[config.mk]
export PLATFORM = ihp-sg13g2
export DESIGN_NAME = mem_port_arbiter
export DESIGN_NICKNAME = d
export VERILOG_FILES = /design/src/rtl/cpu_mem_pkg.sv /design/src/rtl/mem_arb_fair_cnt.sv /design/src/rtl/mem_port_arbiter.sv
export SDC_FILE = /design/constraint.sdc
export NUM_CORES = 1
export LEC_CHECK = 0
export BUFFER_PORTS_ARGS = -buffer_cell sg13g2_buf_2
export CORE_MARGIN = 20
export CORE_UTILIZATION = 46
export CTS_CLUSTER_DIAMETER = 100
export DETAILED_ROUTE_END_ITERATION = 10
export PLACE_DENSITY = 0.84
export SLEW_MARGIN = 20
export SYNTH_ARGS = -nofsm -noshare
export SYNTH_HDL_FRONTEND = slang
export SYNTH_SLANG_ARGS = --single-unit
[constraint.sdc]
create_clock -name clk_i -period 2.6 [get_ports clk_i]
set_input_delay 0.13 -clock clk_i [delete_from_list [all_inputs] [get_ports clk_i]]
set_output_delay 0.13 -clock clk_i [all_outputs]
set_load 0.01 [all_outputs]
[src/rtl/cpu_mem_pkg.sv]
// Shared types for the instruction/data memory port arbiter.
// Holds the FSM state encoding, the owner tag and the timeout fill pattern.
package cpu_mem_pkg;

  typedef enum logic [1:0] {
    IDLE  = 2'd0,
    ISSUE = 2'd1,
    RESP  = 2'd2
  } state_e;

  typedef enum logic {
    OWN_IF = 1'b0,
    OWN_DM = 1'b1
  } owner_e;

  localparam logic [31:0] TIMEOUT_DATA = 32'hDEADBEEF;

  // Width of the fairness counter; FAIR_LIMIT is bounded to 1..15.
  localparam int FAIR_CW = 4;

endpackage

[src/rtl/mem_arb_fair_cnt.sv]
// Winner select for the IF/DM arbiter with a saturating counter of IF losses.
// DM normally wins a tie; after FAIR_LIMIT straight losses IF is forced through.
module mem_arb_fair_cnt
  import cpu_mem_pkg::*;
#(
  parameter int FAIR_LIMIT = 4
) (
  input  logic clk_i,
  input  logic rst_i,
  input  logic arb_i,
  input  logic if_req_i,
  input  logic dm_req_i,
  output logic if_wins_o
);

  localparam logic [FAIR_CW-1:0] LIMIT   = FAIR_CW'(FAIR_LIMIT);
  localparam logic [FAIR_CW-1:0] CNT_MAX = '1;

  logic [FAIR_CW-1:0] fair_cnt;

  assign if_wins_o = if_req_i & (~dm_req_i | (fair_cnt == LIMIT));

  // A dropped IF request forgets its history, so stale losses never carry over.
  always_ff @(posedge clk_i or posedge rst_i) begin
    if (rst_i) begin
      fair_cnt <= '0;
    end else if (!if_req_i) begin
      fair_cnt <= '0;
    end else if (arb_i) begin
      if (if_wins_o) begin
        fair_cnt <= '0;
      end else if (fair_cnt != CNT_MAX) begin
        fair_cnt <= fair_cnt + 1'b1;
      end
    end
  end

endmodule

[src/rtl/mem_port_arbiter.sv]
// Shares one single-ported memory between the IF and DM pipeline stages.
// One transaction at a time over a req/ack handshake, with per-port ready pulses.
//
// state | meaning
// IDLE  | no transaction; arbitrate and latch the winner's request
// ISSUE | mem_req_o high, waiting for mem_ack_i or the wait timer to expire
// RESP  | owner's ready pulse is high; requests are not sampled
module mem_port_arbiter
  import cpu_mem_pkg::*;
#(
  parameter int AW         = 32,
  parameter int DW         = 32,
  parameter int FAIR_LIMIT = 4,
  parameter int TIMEOUT    = 64
) (
  input  logic          clk_i,
  input  logic          rst_i,
  input  logic          if_req_i,
  input  logic [AW-1:0] if_addr_i,
  output logic [DW-1:0] if_rdata_o,
  output logic          if_ready_o,
  input  logic          dm_req_i,
  input  logic          dm_we_i,
  input  logic [AW-1:0] dm_addr_i,
  input  logic [DW-1:0] dm_wdata_i,
  output logic [DW-1:0] dm_rdata_o,
  output logic          dm_ready_o,
  output logic          mem_req_o,
  output logic          mem_we_o,
  output logic [AW-1:0] mem_addr_o,
  output logic [DW-1:0] mem_wdata_o,
  input  logic [DW-1:0] mem_rdata_i,
  input  logic          mem_ack_i,
  output logic          stall_o,
  output logic          err_o
);

  localparam int TW = (TIMEOUT > 1) ? $clog2(TIMEOUT) : 1;
  localparam logic [TW-1:0] WAIT_LOAD = (TIMEOUT > 0) ? TW'(TIMEOUT - 1) : '0;
  localparam logic [DW-1:0] TO_DATA   = DW'(TIMEOUT_DATA);

  state_e        state;
  owner_e        owner;
  logic [TW-1:0] wait_cnt;
  logic          arb_go;
  logic          if_wins;
  logic          timeout_hit;

  assign arb_go      = (state == IDLE) & (if_req_i | dm_req_i);
  // Down-counter reaching zero means this is the TIMEOUT-th ISSUE cycle without ack.
  assign timeout_hit = (TIMEOUT != 0) && (wait_cnt == '0);

  assign stall_o = (if_req_i & ~if_ready_o) | (dm_req_i & ~dm_ready_o);

  mem_arb_fair_cnt #(
    .FAIR_LIMIT (FAIR_LIMIT)
  ) u_fair_cnt (
    .clk_i     (clk_i),
    .rst_i     (rst_i),
    .arb_i     (arb_go),
    .if_req_i  (if_req_i),
    .dm_req_i  (dm_req_i),
    .if_wins_o (if_wins)
  );

  always_ff @(posedge clk_i or posedge rst_i) begin
    if (rst_i) begin
      state       <= IDLE;
      owner       <= OWN_IF;
      wait_cnt    <= '0;
      if_rdata_o  <= '0;
      if_ready_o  <= 1'b0;
      dm_rdata_o  <= '0;
      dm_ready_o  <= 1'b0;
      mem_req_o   <= 1'b0;
      mem_we_o    <= 1'b0;
      mem_addr_o  <= '0;
      mem_wdata_o <= '0;
      err_o       <= 1'b0;
    end else begin
      if_ready_o <= 1'b0;
      dm_ready_o <= 1'b0;
      case (state)
        IDLE: begin
          if (arb_go) begin
            owner       <= if_wins ? OWN_IF : OWN_DM;
            mem_req_o   <= 1'b1;
            mem_we_o    <= if_wins ? 1'b0 : dm_we_i;
            mem_addr_o  <= if_wins ? if_addr_i : dm_addr_i;
            mem_wdata_o <= if_wins ? '0 : dm_wdata_i;
            wait_cnt    <= WAIT_LOAD;
            state       <= ISSUE;
          end
        end
        ISSUE: begin
          // Ack takes priority over an expiring timer in the same cycle.
          if (mem_ack_i) begin
            mem_req_o <= 1'b0;
            state     <= RESP;
            if (owner == OWN_IF) begin
              if_rdata_o <= mem_rdata_i;
              if_ready_o <= 1'b1;
            end else begin
              dm_rdata_o <= mem_we_o ? '0 : mem_rdata_i;
              dm_ready_o <= 1'b1;
            end
          end else if (timeout_hit) begin
            err_o     <= 1'b1;
            mem_req_o <= 1'b0;
            state     <= RESP;
            if (owner == OWN_IF) begin
              if_rdata_o <= TO_DATA;
              if_ready_o <= 1'b1;
            end else begin
              dm_rdata_o <= TO_DATA;
              dm_ready_o <= 1'b1;
            end
          end else if (wait_cnt != '0) begin
            wait_cnt <= wait_cnt - 1'b1;
          end
        end
        RESP: begin
          state <= IDLE;
        end
        default: begin
          state <= IDLE;
        end
      endcase
    end
  end

endmodule

After elaboration in Yosys (flattened, before gate mapping)
Index checks and enable logic that the tools add are counted.
{ "word_totals": {"ff_bits": 146, "latch_bits": 0, "ram_bits": 0, "romBits": 0, "input_bits": 134, "mem_count": 0} }
{ "classes": {"addsub": 2, "multipliers": 0, "div": 0, "order_cmp": 0, "eq_ne": 10, "shifts": 0, "muxes": 38, "bitwise_logic": 12, "n_reduce_logical": 13} }
{ "op_table": {"columns": ["cell", "count"], "rows": [
  ["32-bit two-way mux", 11],
  ["6-bit two-way mux", 4],
  ["4-bit two-way mux", 4],
  ["1-bit two-way mux", 13],
  ["6-bit case mux with 2 select lines", 1],
  ["3-bit AND reduction", 4],
  ["2-bit inequality test, second input constant", 4],
  ["6-bit zero test", 1],
  ["2-bit two-way mux", 3],
  ["2-bit AND reduction", 3],
  ["6-bit nonzero test", 1],
  ["6-bit by 1-bit subtractor with 6-bit output, second input constant", 1],
  ["1-bit inverter", 5],
  ["5-bit AND reduction", 1],
  ["4-bit by 1-bit adder with 4-bit output, second input constant", 1],
  ["1-bit AND", 4],
  ["4-bit by 3-bit == test with 1-bit output, second input constant", 1],
  ["4-bit inequality test, second input constant", 1],
  ["2-bit case mux with 2 select lines", 1],
  ["2-bit nonzero test", 2],
  ["3-bit by 1-bit inequality test with 1-bit output, second input constant", 1],
  ["3-bit inequality test, second input constant", 1],
  ["1-bit OR", 3],
  ["2-bit by 1-bit == test with 1-bit output, second input constant", 1],
  ["other kinds (3)", 3]
]} }

Depth between registers and ports, before layout
Gate-level depths: netlist of the first run.
{ "logic_depth": {"ltp_word": 6, "ltp_mapped": 8} }

Modules after synthesis
Synthesis of the first run repeated with hierarchy kept, for this count alone.
{ "hier_totals": {"hier_cells": 689, "hier_area_um2": 11936.8} }
{ "by_module_without_submodules": {"columns": ["mod", "n_inst", "cells_per_inst", "area_each_um2", "seq_area_each_um2"], "rows": [
  ["mem_port_arbiter", 1, 658, 11490.6, 6956.4],
  ["mem_arb_fair_cnt", 1, 31, 446.2, 196.0]
]} }

Worst setup path before layout of the first run
OpenSTA, ideal clock, no wires.
{ "synth_timing": {"path_kind": "flip-flop to flip-flop", "from": "register wait_cnt[1]", "to": "register dm_rdata_o[14]", "setup_time_ns": 0.119, "t_arrival_ns": 0.976, "required_time_ns": 2.481, "setup_slack_ns": 1.506, "stages_incl_launch_ff": 7, "n_path_buf": 2, "period_less_slack_ns": 1.094, "cell_sequence": "dfrbpq_1 or4_1 o21ai_1 nand3_1 buf_4 buf_16 a21o_1"} }
{ "synth_between": {"elab_chain_cells": 3} }
{ "synth_lines": {"columns": ["element", "line_no", "rtl"], "rows": [
  ["start: declaration", "mem_port_arbiter.sv:44", "logic [TW-1:0] wait_cnt;"],
  ["start signal: assignment", "mem_port_arbiter.sv:119", "wait_cnt <= wait_cnt - 1'b1;"],
  ["6-bit zero test", "mem_port_arbiter.sv:51", "assign timeout_hit = (TIMEOUT != 0) && (wait_cnt == '0);"],
  ["2-bit nonzero test (no source line)", null, null],
  ["3-bit AND reduction (no source line)", null, null],
  ["end signal: assignment", "mem_port_arbiter.sv:104", "dm_rdata_o <= mem_we_o ? '0 : mem_rdata_i;"],
  ["end: declaration", "mem_port_arbiter.sv:26", "output logic [DW-1:0] dm_rdata_o,"]
]} }
No other way between the ends.
A chain may end at the register's enable or synchronous reset.

Worst setup path in the final report of the first run
{ "layout_timing": {"from": "register state[1]", "to": "register mem_wdata_o[28]"} }
{ "layout_between": {"elab_chain_cells": 3} }
{ "layout_lines": {"columns": ["element", "line_no", "rtl"], "rows": [
  ["start: declaration", "mem_port_arbiter.sv:42", "state_e state;"],
  ["start signal: assignment", "mem_port_arbiter.sv:68", "state <= IDLE;"],
  ["start signal: assignment", "mem_port_arbiter.sv:92", "state <= ISSUE;"],
  ["start signal: assignment", "mem_port_arbiter.sv:99", "state <= RESP;"],
  ["2-bit zero test *", "mem_port_arbiter.sv:49, mem_port_arbiter.sv:83", null],
  ["1-bit AND", "mem_port_arbiter.sv:49", "assign arb_go = (state == IDLE) & (if_req_i | dm_req_i);"],
  ["2-bit AND reduction (no source line) *", null, null],
  ["end signal: assignment", "mem_port_arbiter.sv:90", "mem_wdata_o <= if_wins ? '0 : dm_wdata_i;"],
  ["end: declaration", "mem_port_arbiter.sv:31", "output logic [DW-1:0] mem_wdata_o,"]
]} }
Every way passes the cells marked *; elsewhere a longest branch is shown, timed or not.

==> results of run 1 <==
per-layer routing:
layer / routed length, um / GRT usage / vias to the layer above / share of wire
Metal1: - / - / 3436 / -
Metal2: 18410 / 0.2994 / 3367 / 0.53
Metal3: 14260 / 0.1564 / 320 / 0.41
Metal4: 2285 / 0.006418 / 4 / 0.065
Metal5: 47 / 0.0005048 / - / 0.0013
final cells by class:
cell class | count | area, um^2
Clock buffer | 49 | 1504
Clock inverter | 14 | 76.20
Fill cell | 1096 | 7913
Inverter | 126 | 693.1
Multi-Input combinational cell | 402 | 3745
Sequential cell | 146 | 7152
Timing Repair Buffer | 456 | 4674
critical path, stage by stage (launching register included):
cell	delay, ns
sg13g2_dfrbpq_1	0.22
sg13g2_or2_1	0.13
sg13g2_nor2_1	0.33
sg13g2_buf_1	0.24
sg13g2_buf_1	0.13
sg13g2_buf_1	0.17
sg13g2_nand2_1	0.10
sg13g2_o21ai_1	0.10
power by group through the flow:
stage | sequential (mW) | combinational (mW) | clock (mW)
2_1_floorplan | 4.82 | 1.09 | 0
3_3_place_gp | 4.68 | 2.29 | 0
3_5_place_dp | 4.70 | 2.37 | 0
4_1_cts | 4.69 | 2.47 | 2.66
5_1_grt | 4.76 | 2.76 | 2.78
6_report | 4.70 | 2.50 | 2.66
placed cells by master (no fill, tap or decap), types with 2 or more instances in the layout:
master / synthesis / final
sg13g2_buf_2: 20 / 267
sg13g2_buf_8: 2 / 33
sg13g2_nor3_2: 2 / 2
sg13g2_buf_16: 3 / 16
sg13g2_a21o_1: 9 / 9
sg13g2_or2_1: 4 / 4
sg13g2_nand2_1: 80 / 80
sg13g2_nor2_1: 8 / 8
sg13g2_o21ai_1: 87 / 87
sg13g2_buf_1: 26 / 92
sg13g2_mux2_1: 2 / 2
sg13g2_dlygate4sd3_1: 0 / 97
sg13g2_a21oi_1: 36 / 36
sg13g2_nand3_1: 11 / 11
sg13g2_inv_1: 125 / 138
sg13g2_or4_1: 2 / 2
sg13g2_dfrbpq_1: 146 / 146
sg13g2_nand2b_1: 28 / 28
sg13g2_a22oi_1: 85 / 85
sg13g2_and2_1: 40 / 40
flip-flops by register name, summed over array words and instances (netlist names), 2 cells and up:
signal,count
if_rdata_o,32
mem_wdata_o,32
state,2
dm_rdata_o,32
u_fair_cnt.fair_cnt,4
mem_addr_o,32
wait_cnt,6
synth_stat cells, drive strengths merged:
| cell | n |
|---|---|
| nor2b | 2 |
| nand3 | 11 |
| nor4 | 2 |
| and2 | 40 |
| or2 | 4 |
| a21o | 9 |
| nand4 | 1 |
| dfrbpq | 146 |
| or4 | 2 |
| inv | 126 |
| buf | 54 |
| a22oi | 85 |
| a21oi | 36 |
| o21ai | 87 |
| nand3b | 1 |
| or3 | 1 |
| mux2 | 2 |
| nand2b | 28 |
| nand2 | 80 |
| nor2 | 8 |
| nor3 | 3 |
kinds of logic after synthesis:
kind of cell           synth area share
AOI/OAI and AO/OA                0.1767
and+or+nand+nor                  0.1275
buffers and inverters            0.1057
DFF                              0.5871
muxes                          0.002979
worst min-delay path by stage:
stage	to	cells past startpoint
floorplan	if_rdata_o[14]	2
global placement	mem_wdata_o[4]	2
detailed placement	mem_wdata_o[5]	2
CTS	wait_cnt[4]	3
global route	state[1]	3
finish	state[1]	3
==> metrics, run 1 <==
violated checks=fanout limit; Max rail drop VDD=0.005727 V; post-DR wirelength/cell=29.34 um; sequential fraction of design power=0.477; Yosys cell types=29; Port Buffers=267; CTS tree=done; effective utilization at floorplan=0.4731; number of nets still failing antenna checks after routing=0; Crit Path Max Fanout=8; arrival time of data at the critical path endpoint=1.79 ns; Post-CTS Setup Repair Bufs=0; wirelength, routed=35.01 mm; overall die area=between 40000 and 50000 um^2; net switching power=2.564 mW; total inserted antenna cells=0; vias in the first global route=6967; number of standard-cell rows in the floorplan=between 40 and 50; top cell type's share of synthesized area=0.5871; number of violations reported at the end of detailed-routing iteration 0=465; clk sink count=146; element type at the critical path start=register; Die Ht=202.8 um; Final Non-Filler Cells=1193; final critical path time including I/O delays and setup=1.563 ns; power density over the cells=552.3 nW/um^2; post-route cell area=17840 um^2; switching part of the total power=0.2602; Worst Reg2Reg Path Length in Cells=7; worst-case setup slack after placement=1.063 ns; type of the most critical hold path=input pin to register; count of warnings emitted by yosys=1; number of tap cells inserted=0; fraction of final layout cells sized beyond drive strength 1=0.2699; vias=7127; Power Internal=approximately 7.3 mW; worst reg2reg endpoint=mem_wdata_o[28]; reg2reg setup slack=1.04 ns; cell at the root of the clock tree=sg13g2_buf_8; run status=finished with violations; type of the worst setup path=register to register; overall overflow remaining after global route=0; max-slew violation count=0; final count of negative-setup-slack endpoints=0; global-route usage over all layers=0.1115; placed insts=~1000; per-cell via count in the routed design=5.974; post-CTS clock slew at the launch and capture registers of the worst setup and hold paths=around 0.03 ns; Lkg Pwr=671.9 nW; antenna violations before repair=0; max_slew headroom=0.8341; post-route worst hold slack=0.01691 ns; Setup crit end kind=register; pins over their fanout limit=1; leading area contributor after synthesis=sg13g2_dfrbpq_1; DR pass1 iterations=4; maximum clock path buffer count=3; horizontal die dimension=202.8 um; biggest area contributors in the synthesized netlist=sg13g2_dfrbpq_1, sg13g2_a22oi_1, sg13g2_o21ai_1; weighted congestion at the end of routability-driven global placement=0.6267; data required time of the critical path=2.83 ns; Ports=268; H-tree depth=5; clock latency of the later-clocked register in the worst-skew pair=0.37 ns; detailed placer's ending HPWL=24.60 mm; Final Hold Vio Count=0; number of instances in the synthesized netlist=728; flip-flop and latch count after synthesis=146; final period utilization=0.6010; setup repair after global routing missed its margin=false; critical path capture point=mem_wdata_o[28]; mean post-synth cell area=16.74 um^2; critical hold path startpoint=mem_ack_i; max_cap viols=0; CTS Buf Count=between 40 and 50; core box area=25760 um^2; instance area after placement=~15000 um^2; total negative setup slack=0 ns; wire length of the first global-routing pass=52.50 mm; net count of the mapped netlist=862; critical path startpoint=state[1]; net total in the final layout=between 1000 and 1500; number of DRC violations after detailed routing=0; final core utilization=0.6928; final setup skew=0.01002 ns; maximum number of pins on one net before global-route repair=17; area growth from synthesis to layout=46.44%; Worst Tran Pin Value=0.4159 ns; PostCTS Resize Cnt=0; Seq/Total Area, Yosys=0.5871; final worst slack=just over 1 ns; overall power of the completed layout=9.855 mW; worst flop-to-flop path startpoint=state[1]; Hold-fix buffers, CTS=slightly below 100; maximum frequency from static timing analysis=between 600 and 700 MHz; Mapped Area=between 10000 and 15000 um^2; proportion of power drawn by the clock network=0.270; power share of the combinational group=0.254
Note: power is estimated with default switching activity, not from simulation.
==> run 2, diff against run 1 <==
--- a/config.mk
+++ b/config.mk
@@ -7,10 +7,10 @@
 export LEC_CHECK = 0
 export BUFFER_PORTS_ARGS = -buffer_cell sg13g2_buf_2
 export CORE_MARGIN = 20
-export CORE_UTILIZATION = 46
+export CORE_UTILIZATION = 50
 export CTS_CLUSTER_DIAMETER = 100
 export DETAILED_ROUTE_END_ITERATION = 10
-export PLACE_DENSITY = 0.84
+export PLACE_DENSITY = 0.87
 export SLEW_MARGIN = 20
 export SYNTH_ARGS = -nofsm -noshare
 export SYNTH_HDL_FRONTEND = slang
==> constraint.sdc (replaced) <==
create_clock -name clk_i -period 1.52 [get_ports clk_i]
set_input_delay 0.076 -clock clk_i [delete_from_list [all_inputs] [get_ports clk_i]]
set_output_delay 0.076 -clock clk_i [all_outputs]
set_load 0.01 [all_outputs]
==> run 2 against run 1 <==
Net effect: combinational power increased by 92%; die area decreased by 6.5%; highest routed layer unchanged; the run still ends with fanout limit unresolved; total power increased by 78%; worst hold slack about the same.
==> metrics, run 2 (same netlist as run 1, synthesis figures left out) <==
critical path startpoint=u_fair_cnt.fair_cnt[2] (was state[1]); element type at the critical path start=register (unchanged); type of the worst setup path=register to register (unchanged); maximum clock path buffer count=3 (unchanged); worst reg2reg endpoint=mem_addr_o[12] (was mem_wdata_o[28]); post-route cell area=18470 um^2 (was 17840 um^2); maximum number of pins on one net before global-route repair=17 (unchanged); area growth from synthesis to layout=51.58% (was 46.44%); net switching power=4.693 mW (was 2.564 mW); instance area after placement=14860 um^2 (was 14680 um^2); max_cap viols=0 (unchanged); DR pass1 iterations=5 (was 4); arrival time of data at the critical path endpoint=1.73 ns (was 1.79 ns); cell at the root of the clock tree=sg13g2_buf_8 (unchanged); number of DRC violations after detailed routing=0 (unchanged); number of nets still failing antenna checks after routing=0 (unchanged); total inserted antenna cells=0 (unchanged); leading cell types in the layout, fill and taps excluded=sg13g2_buf_2, sg13g2_dfrbpq_1, sg13g2_inv_1 (unchanged); worst flop-to-flop path startpoint=u_fair_cnt.fair_cnt[2] (was state[1]); Lkg Pwr=519.8 nW (was 671.9 nW); effective utilization at floorplan=0.5182 (was 0.4731); weighted congestion at the end of routability-driven global placement=0.6151 (was 0.6267); per-cell via count in the routed design=6.261 (was 5.974); CTS Buf Count=49 (unchanged); switching part of the total power=0.2681 (was 0.2602); Setup crit end kind=register (unchanged); horizontal die dimension=196.1 um (was 202.8 um); power share of the combinational group=0.274 (was 0.254); Port Buffers=267 (unchanged); overall power of the completed layout=17.50 mW (was 9.855 mW); Power Internal=12.81 mW (was 7.291 mW); Final Hold Vio Count=0 (unchanged); number of standard-cell rows in the floorplan=40 (was 42); max_slew headroom=0.8561 (was 0.8341); fraction of final layout cells sized beyond drive strength 1=0.2873 (was 0.2699); run status=finished with violations (unchanged); data required time of the critical path=1.77 ns (was 2.83 ns); power density over the cells=947.5 nW/um^2 (was 552.3 nW/um^2); vias=7713 (was 7127); Hold Path Cell Cnt=4 (was 3); H-tree depth=5 (unchanged); leading cell type in the layout, fill and taps excluded=sg13g2_buf_2 (unchanged); Crit Path Max Fanout=6 (was 8); final period utilization=0.9745 (was 0.6010); final setup skew=0.009724 ns (was 0.01002 ns); Worst Reg2Reg Path Length in Cells=8 (was 7); final critical path time including I/O delays and setup=1.481 ns (was 1.563 ns); post-CTS clock slew at the launch and capture registers of the worst setup and hold paths=0.03 ns (about the same); core box area=23510 um^2 (was 25760 um^2); vias in the first global route=7258 (was 6967); CTS tree=done (unchanged); Max rail drop VDD=0.01541 V (was 0.005727 V); Ports=268 (unchanged); Die Ht=196.1 um (was 202.8 um); type of the most critical hold path=input pin to register (unchanged); number of violations reported at the end of detailed-routing iteration 0=972 (was 465); max-slew violation count=0 (unchanged); clock latency of the later-clocked register in the worst-skew pair=0.37 ns (about the same); number of tap cells inserted=0 (unchanged); overall die area=38460 um^2 (was 41110 um^2); critical hold path startpoint=if_addr_i[8] (was mem_ack_i); pins over their fanout limit=1 (unchanged); global-route usage over all layers=0.1351 (was 0.1115); maximum frequency from static timing analysis=675.1 MHz (was 640.0 MHz); clk sink count=146 (unchanged); end point of the worst hold path=mem_addr_o[8] (was state[1]); detailed placer's ending HPWL=25.24 mm (was 24.60 mm); reg2reg setup slack=0.04 ns (was 1.04 ns); overall overflow remaining after global route=0 (unchanged); antenna violations before repair=0 (unchanged); wire length of the first global-routing pass=57.87 mm (was 52.50 mm); violated checks=fanout limit (unchanged); sequential fraction of design power=0.464 (was 0.477); Worst Tran Pin Value=0.3608 ns (was 0.4159 ns); proportion of power drawn by the clock network=0.262 (was 0.270); post-DR wirelength/cell=32.50 um (was 29.34 um); wirelength, routed=40.04 mm (was 35.01 mm); final count of negative-setup-slack endpoints=0 (unchanged); net total in the final layout=1354 (was 1315)
[run 2: critical path, stage by stage (launching register included)]
cell and delay, ns:
sg13g2_dfrbpq_1 0.19, sg13g2_nor2b_2 0.16, sg13g2_a21oi_2 0.09, sg13g2_buf_4 0.09, sg13g2_buf_2 0.10, sg13g2_buf_1 0.13
sg13g2_o21ai_1 0.13, sg13g2_a22oi_1 0.08, sg13g2_dlygate4sd3_1 0.39
[run 2: timing repair]
item / in CTS / in global routing
gates resized for setup: 0 / 18
setup buffers: 0 / 6
setup endpoints to repair: 0 / 17
hold buffers: 121 / 0
hold endpoints to repair: 131 / 0
[run 2: worst max path at each step]
stage | endpoint | slack, ns | cells after the start
finish | mem_addr_o[12] | 0.04 | 8
global route | mem_addr_o[12] | -0.02 | 8
CTS | mem_addr_o[21] | 0.02 | 7
detailed placement | if_rdata_o[1] | 0.17 | 6
global placement | dm_rdata_o[22] | 0.22 | 6
floorplan | dm_rdata_o[14] | 0.43 | 6
[run 2: cell type report]
class,instances,area [um^2]
Multi-Input combinational cell,402,3765
Clock inverter,14,76.20
Fill cell,828,5044
Clock buffer,49,1504
Timing Repair Buffer,495,5271
Inverter,126,696.7
Sequential cell,146,7158
[run 2: stage by stage]
stage               cells  setup slack [ns]  utilization   TNS, ns  hold WS [ns]
finish               1232           0.03869       0.7855         0       0.01699
global route         1232          -0.01572       0.7855  -0.01572       0.01112
CTS                  1229           0.01819       0.7833         0     0.0001742
detailed placement   1045            0.1655       0.6321         0        0.2482
global placement     1045            0.2234       0.6321         0        0.2448
floorplan             728            0.4256            -         0        0.1716
[run 2: power groups by stage]
stage               clock, mW  sequential, mW  combinational, mW
floorplan                   0            8.24               1.86
global placement            0            8.02               3.98
detailed placement          0            8.07               4.12
CTS                      4.52            8.05               4.62
global route             4.77            8.24               5.21
finish                   4.58            8.12               4.80
[run 2: layer usage]
| layer | part of all wire | routed length [um] | global-route usage | vias to the layer above |
|---|---|---|---|---|
| Metal5 | 0.0020 | 80 | 0 | - |
| Metal1 | - | - | - | 3514 |
| Metal2 | 0.52 | 20720 | 0.3733 | 3622 |
| Metal3 | 0.37 | 14780 | 0.1709 | 567 |
| Metal4 | 0.11 | 4471 | 0.02271 | 10 |
==> run 3, diff against run 2 <==
--- a/config.mk
+++ b/config.mk
@@ -5,12 +5,13 @@
 export SDC_FILE = /design/constraint.sdc
 export NUM_CORES = 1
 export LEC_CHECK = 0
-export BUFFER_PORTS_ARGS = -buffer_cell sg13g2_buf_2
+export BUFFER_PORTS_ARGS = -buffer_cell sg13g2_buf_4
 export CORE_MARGIN = 20
-export CORE_UTILIZATION = 50
+export CORE_UTILIZATION = 35
 export CTS_CLUSTER_DIAMETER = 100
 export DETAILED_ROUTE_END_ITERATION = 10
-export PLACE_DENSITY = 0.87
+export PLACE_DENSITY = 0.66
+export SKIP_CTS_REPAIR_TIMING = 1
 export SLEW_MARGIN = 20
 export SYNTH_ARGS = -nofsm -noshare
 export SYNTH_HDL_FRONTEND = slang
==> run 3 against run 2 <==
Net effect: the flow still finishes with violations (fanout limit); register-to-register slack improved by 0.06 ns; core utilization fell by 20 points; via count fell by 13%; critical path depth rose by 1; critical path type is now input pin to register; setup slack improved by 0.058 ns; worst hold slack got worse by 0.016 ns.
==> metrics, run 3 (same netlist as run 1, synthesis figures left out) <==
number of nets still failing antenna checks after routing=0 (unchanged); vias=6718 (was 7713); type of the most critical hold path=input pin to register (unchanged); type of the worst setup path=input pin to register (was register to register); final setup skew=0.01589 ns (was 0.009724 ns); overall die area=51340 um^2 (was 38460 um^2); horizontal die dimension=226.6 um (was 196.1 um); vias in the first global route=6597 (was 7258); Crit Path Max Fanout=8 (was 6); Lkg Pwr=1077 nW (was 519.8 nW); critical path capture point=mem_addr_o[7] (was mem_addr_o[12]); H-tree depth=5 (unchanged); number of violations reported at the end of detailed-routing iteration 0=285 (was 972); leading cell types in the layout, fill and taps excluded=sg13g2_buf_4, sg13g2_dfrbpq_1, sg13g2_inv_1 (was sg13g2_buf_2, sg13g2_dfrbpq_1, sg13g2_inv_1); antenna violations before repair=0 (unchanged); max-slew violation count=0 (unchanged); number of DRC violations after detailed routing=0 (unchanged); critical path startpoint=if_req_i (was u_fair_cnt.fair_cnt[2]); cell at the root of the clock tree=sg13g2_buf_8 (unchanged); Port Buffers=267 (unchanged); total inserted antenna cells=0 (unchanged); worst reg2reg endpoint=mem_addr_o[7] (was mem_addr_o[12]); power density over the cells=896.6 nW/um^2 (was 947.5 nW/um^2); weighted congestion at the end of routability-driven global placement=0.5907 (was 0.6151); CTS tree=done (unchanged); total negative setup slack=0 ns (unchanged); final count of negative-setup-slack endpoints=0 (unchanged); net total in the final layout=1348 (was 1354); element type at the critical path start=input pin (was register); arrival time of data at the critical path endpoint=1.67 ns (was 1.73 ns); power share of the combinational group=0.289 (was 0.274); Worst Reg2Reg Path Length in Cells=7 (was 8); Worst Tran Pin Value=0.3845 ns (was 0.3608 ns); clk sink count=146 (unchanged); number of tap cells inserted=0 (unchanged); pins over their fanout limit=1 (unchanged); proportion of power drawn by the clock network=0.255 (was 0.262); wire length of the first global-routing pass=47.89 mm (was 57.87 mm); final critical path time including I/O delays and setup=1.423 ns (was 1.481 ns); CTS Buf Count=49 (unchanged); wire length on Metal2=17.97 mm (was 20.72 mm); clock latency of the later-clocked register in the worst-skew pair=0.37 ns (about the same); sequential fraction of design power=0.455 (was 0.464); post-route cell area=19800 um^2 (was 18470 um^2); Setup crit end kind=register (unchanged); per-cell via count in the routed design=5.480 (was 6.261); global-route usage over all layers=0.08234 (was 0.1351); maximum clock path buffer count=3 (unchanged); Ports=268 (unchanged); run status=finished with violations (unchanged); data required time of the critical path=1.77 ns (about the same); length of routed Metal3 wiring=15.73 mm (was 14.78 mm); overall overflow remaining after global route=0 (unchanged); Final Non-Filler Cells=1226 (was 1232); post-CTS clock slew at the launch and capture registers of the worst setup and hold paths=0.03 ns (about the same); leading cell type in the layout, fill and taps excluded=sg13g2_buf_4 (was sg13g2_buf_2); detailed placer's ending HPWL=25.89 mm (was 25.24 mm); final period utilization=0.9364 (was 0.9745); wirelength, routed=34.41 mm (was 40.04 mm); worst flop-to-flop path startpoint=state[1] (was u_fair_cnt.fair_cnt[2]); reg2reg setup slack=0.1 ns (was 0.04 ns); effective utilization at floorplan=0.3606 (was 0.5182); violated checks=fanout limit (unchanged); max_cap viols=0 (unchanged); fraction of final layout cells sized beyond drive strength 1=0.2781 (was 0.2873); post-DR wirelength/cell=28.07 um (was 32.50 um); number of standard-cell rows in the floorplan=48 (was 40); net switching power=4.376 mW (was 4.693 mW); setup repair after global routing missed its margin=false; Max rail drop VDD=0.01310 V (was 0.01541 V); placed insts=1046 (was 1045); max_slew headroom=0.8467 (was 0.8561); instance area after placement=16310 um^2 (was 14860 um^2); Power Internal=13.38 mW (was 12.81 mW); core box area=33790 um^2 (was 23510 um^2); Die Ht=226.6 um (was 196.1 um); maximum number of pins on one net before global-route repair=17 (unchanged); area growth from synthesis to layout=62.51% (was 51.58%); DR pass1 iterations=4 (was 5); Final Hold Vio Count=0 (unchanged); sum of Metal4 wire segment lengths after detailed routing=712 um (was 4.471 mm); maximum frequency from static timing analysis=702.6 MHz (was 675.1 MHz); switching part of the total power=0.2465 (was 0.2681)
## run 3: cell count changes in the layout (fill, tap and decap cells not counted), moves of 2 or more
cell	change
sg13g2_buf_4	+266
sg13g2_dfrbpq_1	+3
sg13g2_buf_8	-2
sg13g2_dfrbpq_2	-3
sg13g2_a21oi_2	-2
sg13g2_buf_2	-269
sg13g2_a21oi_1	+2
## run 3: critical path, stage by stage
cell and delay (ns):
sg13g2_dlygate4sd3_1 0.38, sg13g2_buf_4 0.11, sg13g2_nor2_1 0.14, sg13g2_or2_1 0.12, sg13g2_buf_1 0.15, sg13g2_buf_1 0.18, sg13g2_a21oi_1 0.07, sg13g2_a22oi_1 0.07
sg13g2_dlygate4sd3_1 0.38
## run 3: cell type report
type | instances | area [um^2]
Fill cell | 1718 | 13990
Sequential cell | 146 | 7152
Timing Repair Buffer | 489 | 6628
Multi-Input combinational cell | 402 | 3745
Clock buffer | 49 | 1504
Inverter | 126 | 696.7
Clock inverter | 14 | 76.20
## run 3: worst min-delay path by stage
stage / startpoint / end / slack, ns / depth (start not counted)
floorplan: mem_rdata_i[14] / if_rdata_o[14] / 0.17 / 2
global placement: mem_rdata_i[17] / if_rdata_o[17] / 0.24 / 3
detailed placement: mem_rdata_i[4] / if_rdata_o[4] / 0.24 / 3
CTS: mem_rdata_i[8] / if_rdata_o[8] / -0.16 / 3
global route: if_addr_i[21] / mem_addr_o[21] / 0.006 / 4
finish: if_addr_i[16] / mem_addr_o[16] / 0.001 / 4
## run 3: power by group through the flow
stage | Clock [mW] | Sequential (mW) | Combinational, mW
finish | 4.54 | 8.09 | 5.13
detailed placement | 0 | 8.12 | 4.88
global route | 4.78 | 8.22 | 5.61
floorplan | 0 | 8.24 | 1.86
CTS | 4.60 | 8.10 | 4.89
global placement | 0 | 8.11 | 4.78
## run 3: layer usage
layer / share of wire / track usage / vias to the layer above
Metal2: 0.52 / 0.1938 / 3123
Metal5: 0 / 0 / -
Metal1: - / - / 3490
Metal3: 0.46 / 0.1395 / 105
Metal4: 0.021 / 0.001970 / 0
## run 3: stage by stage
step | total power, mW | setup WS [ns] | hold WS, ns | util
after floorplan | 10.10 | 0.4256 | 0.1716 | -
after global placement | 12.90 | 0.2377 | 0.2399 | 0.4821
after detailed placement | 13.00 | 0.1705 | 0.2430 | 0.4827
after CTS | 17.59 | 0.1653 | -0.1559 | 0.5295
after global routing | 18.61 | 0.01755 | 0.005812 | 0.5860
final | 17.76 | 0.09663 | 0.001438 | 0.5860
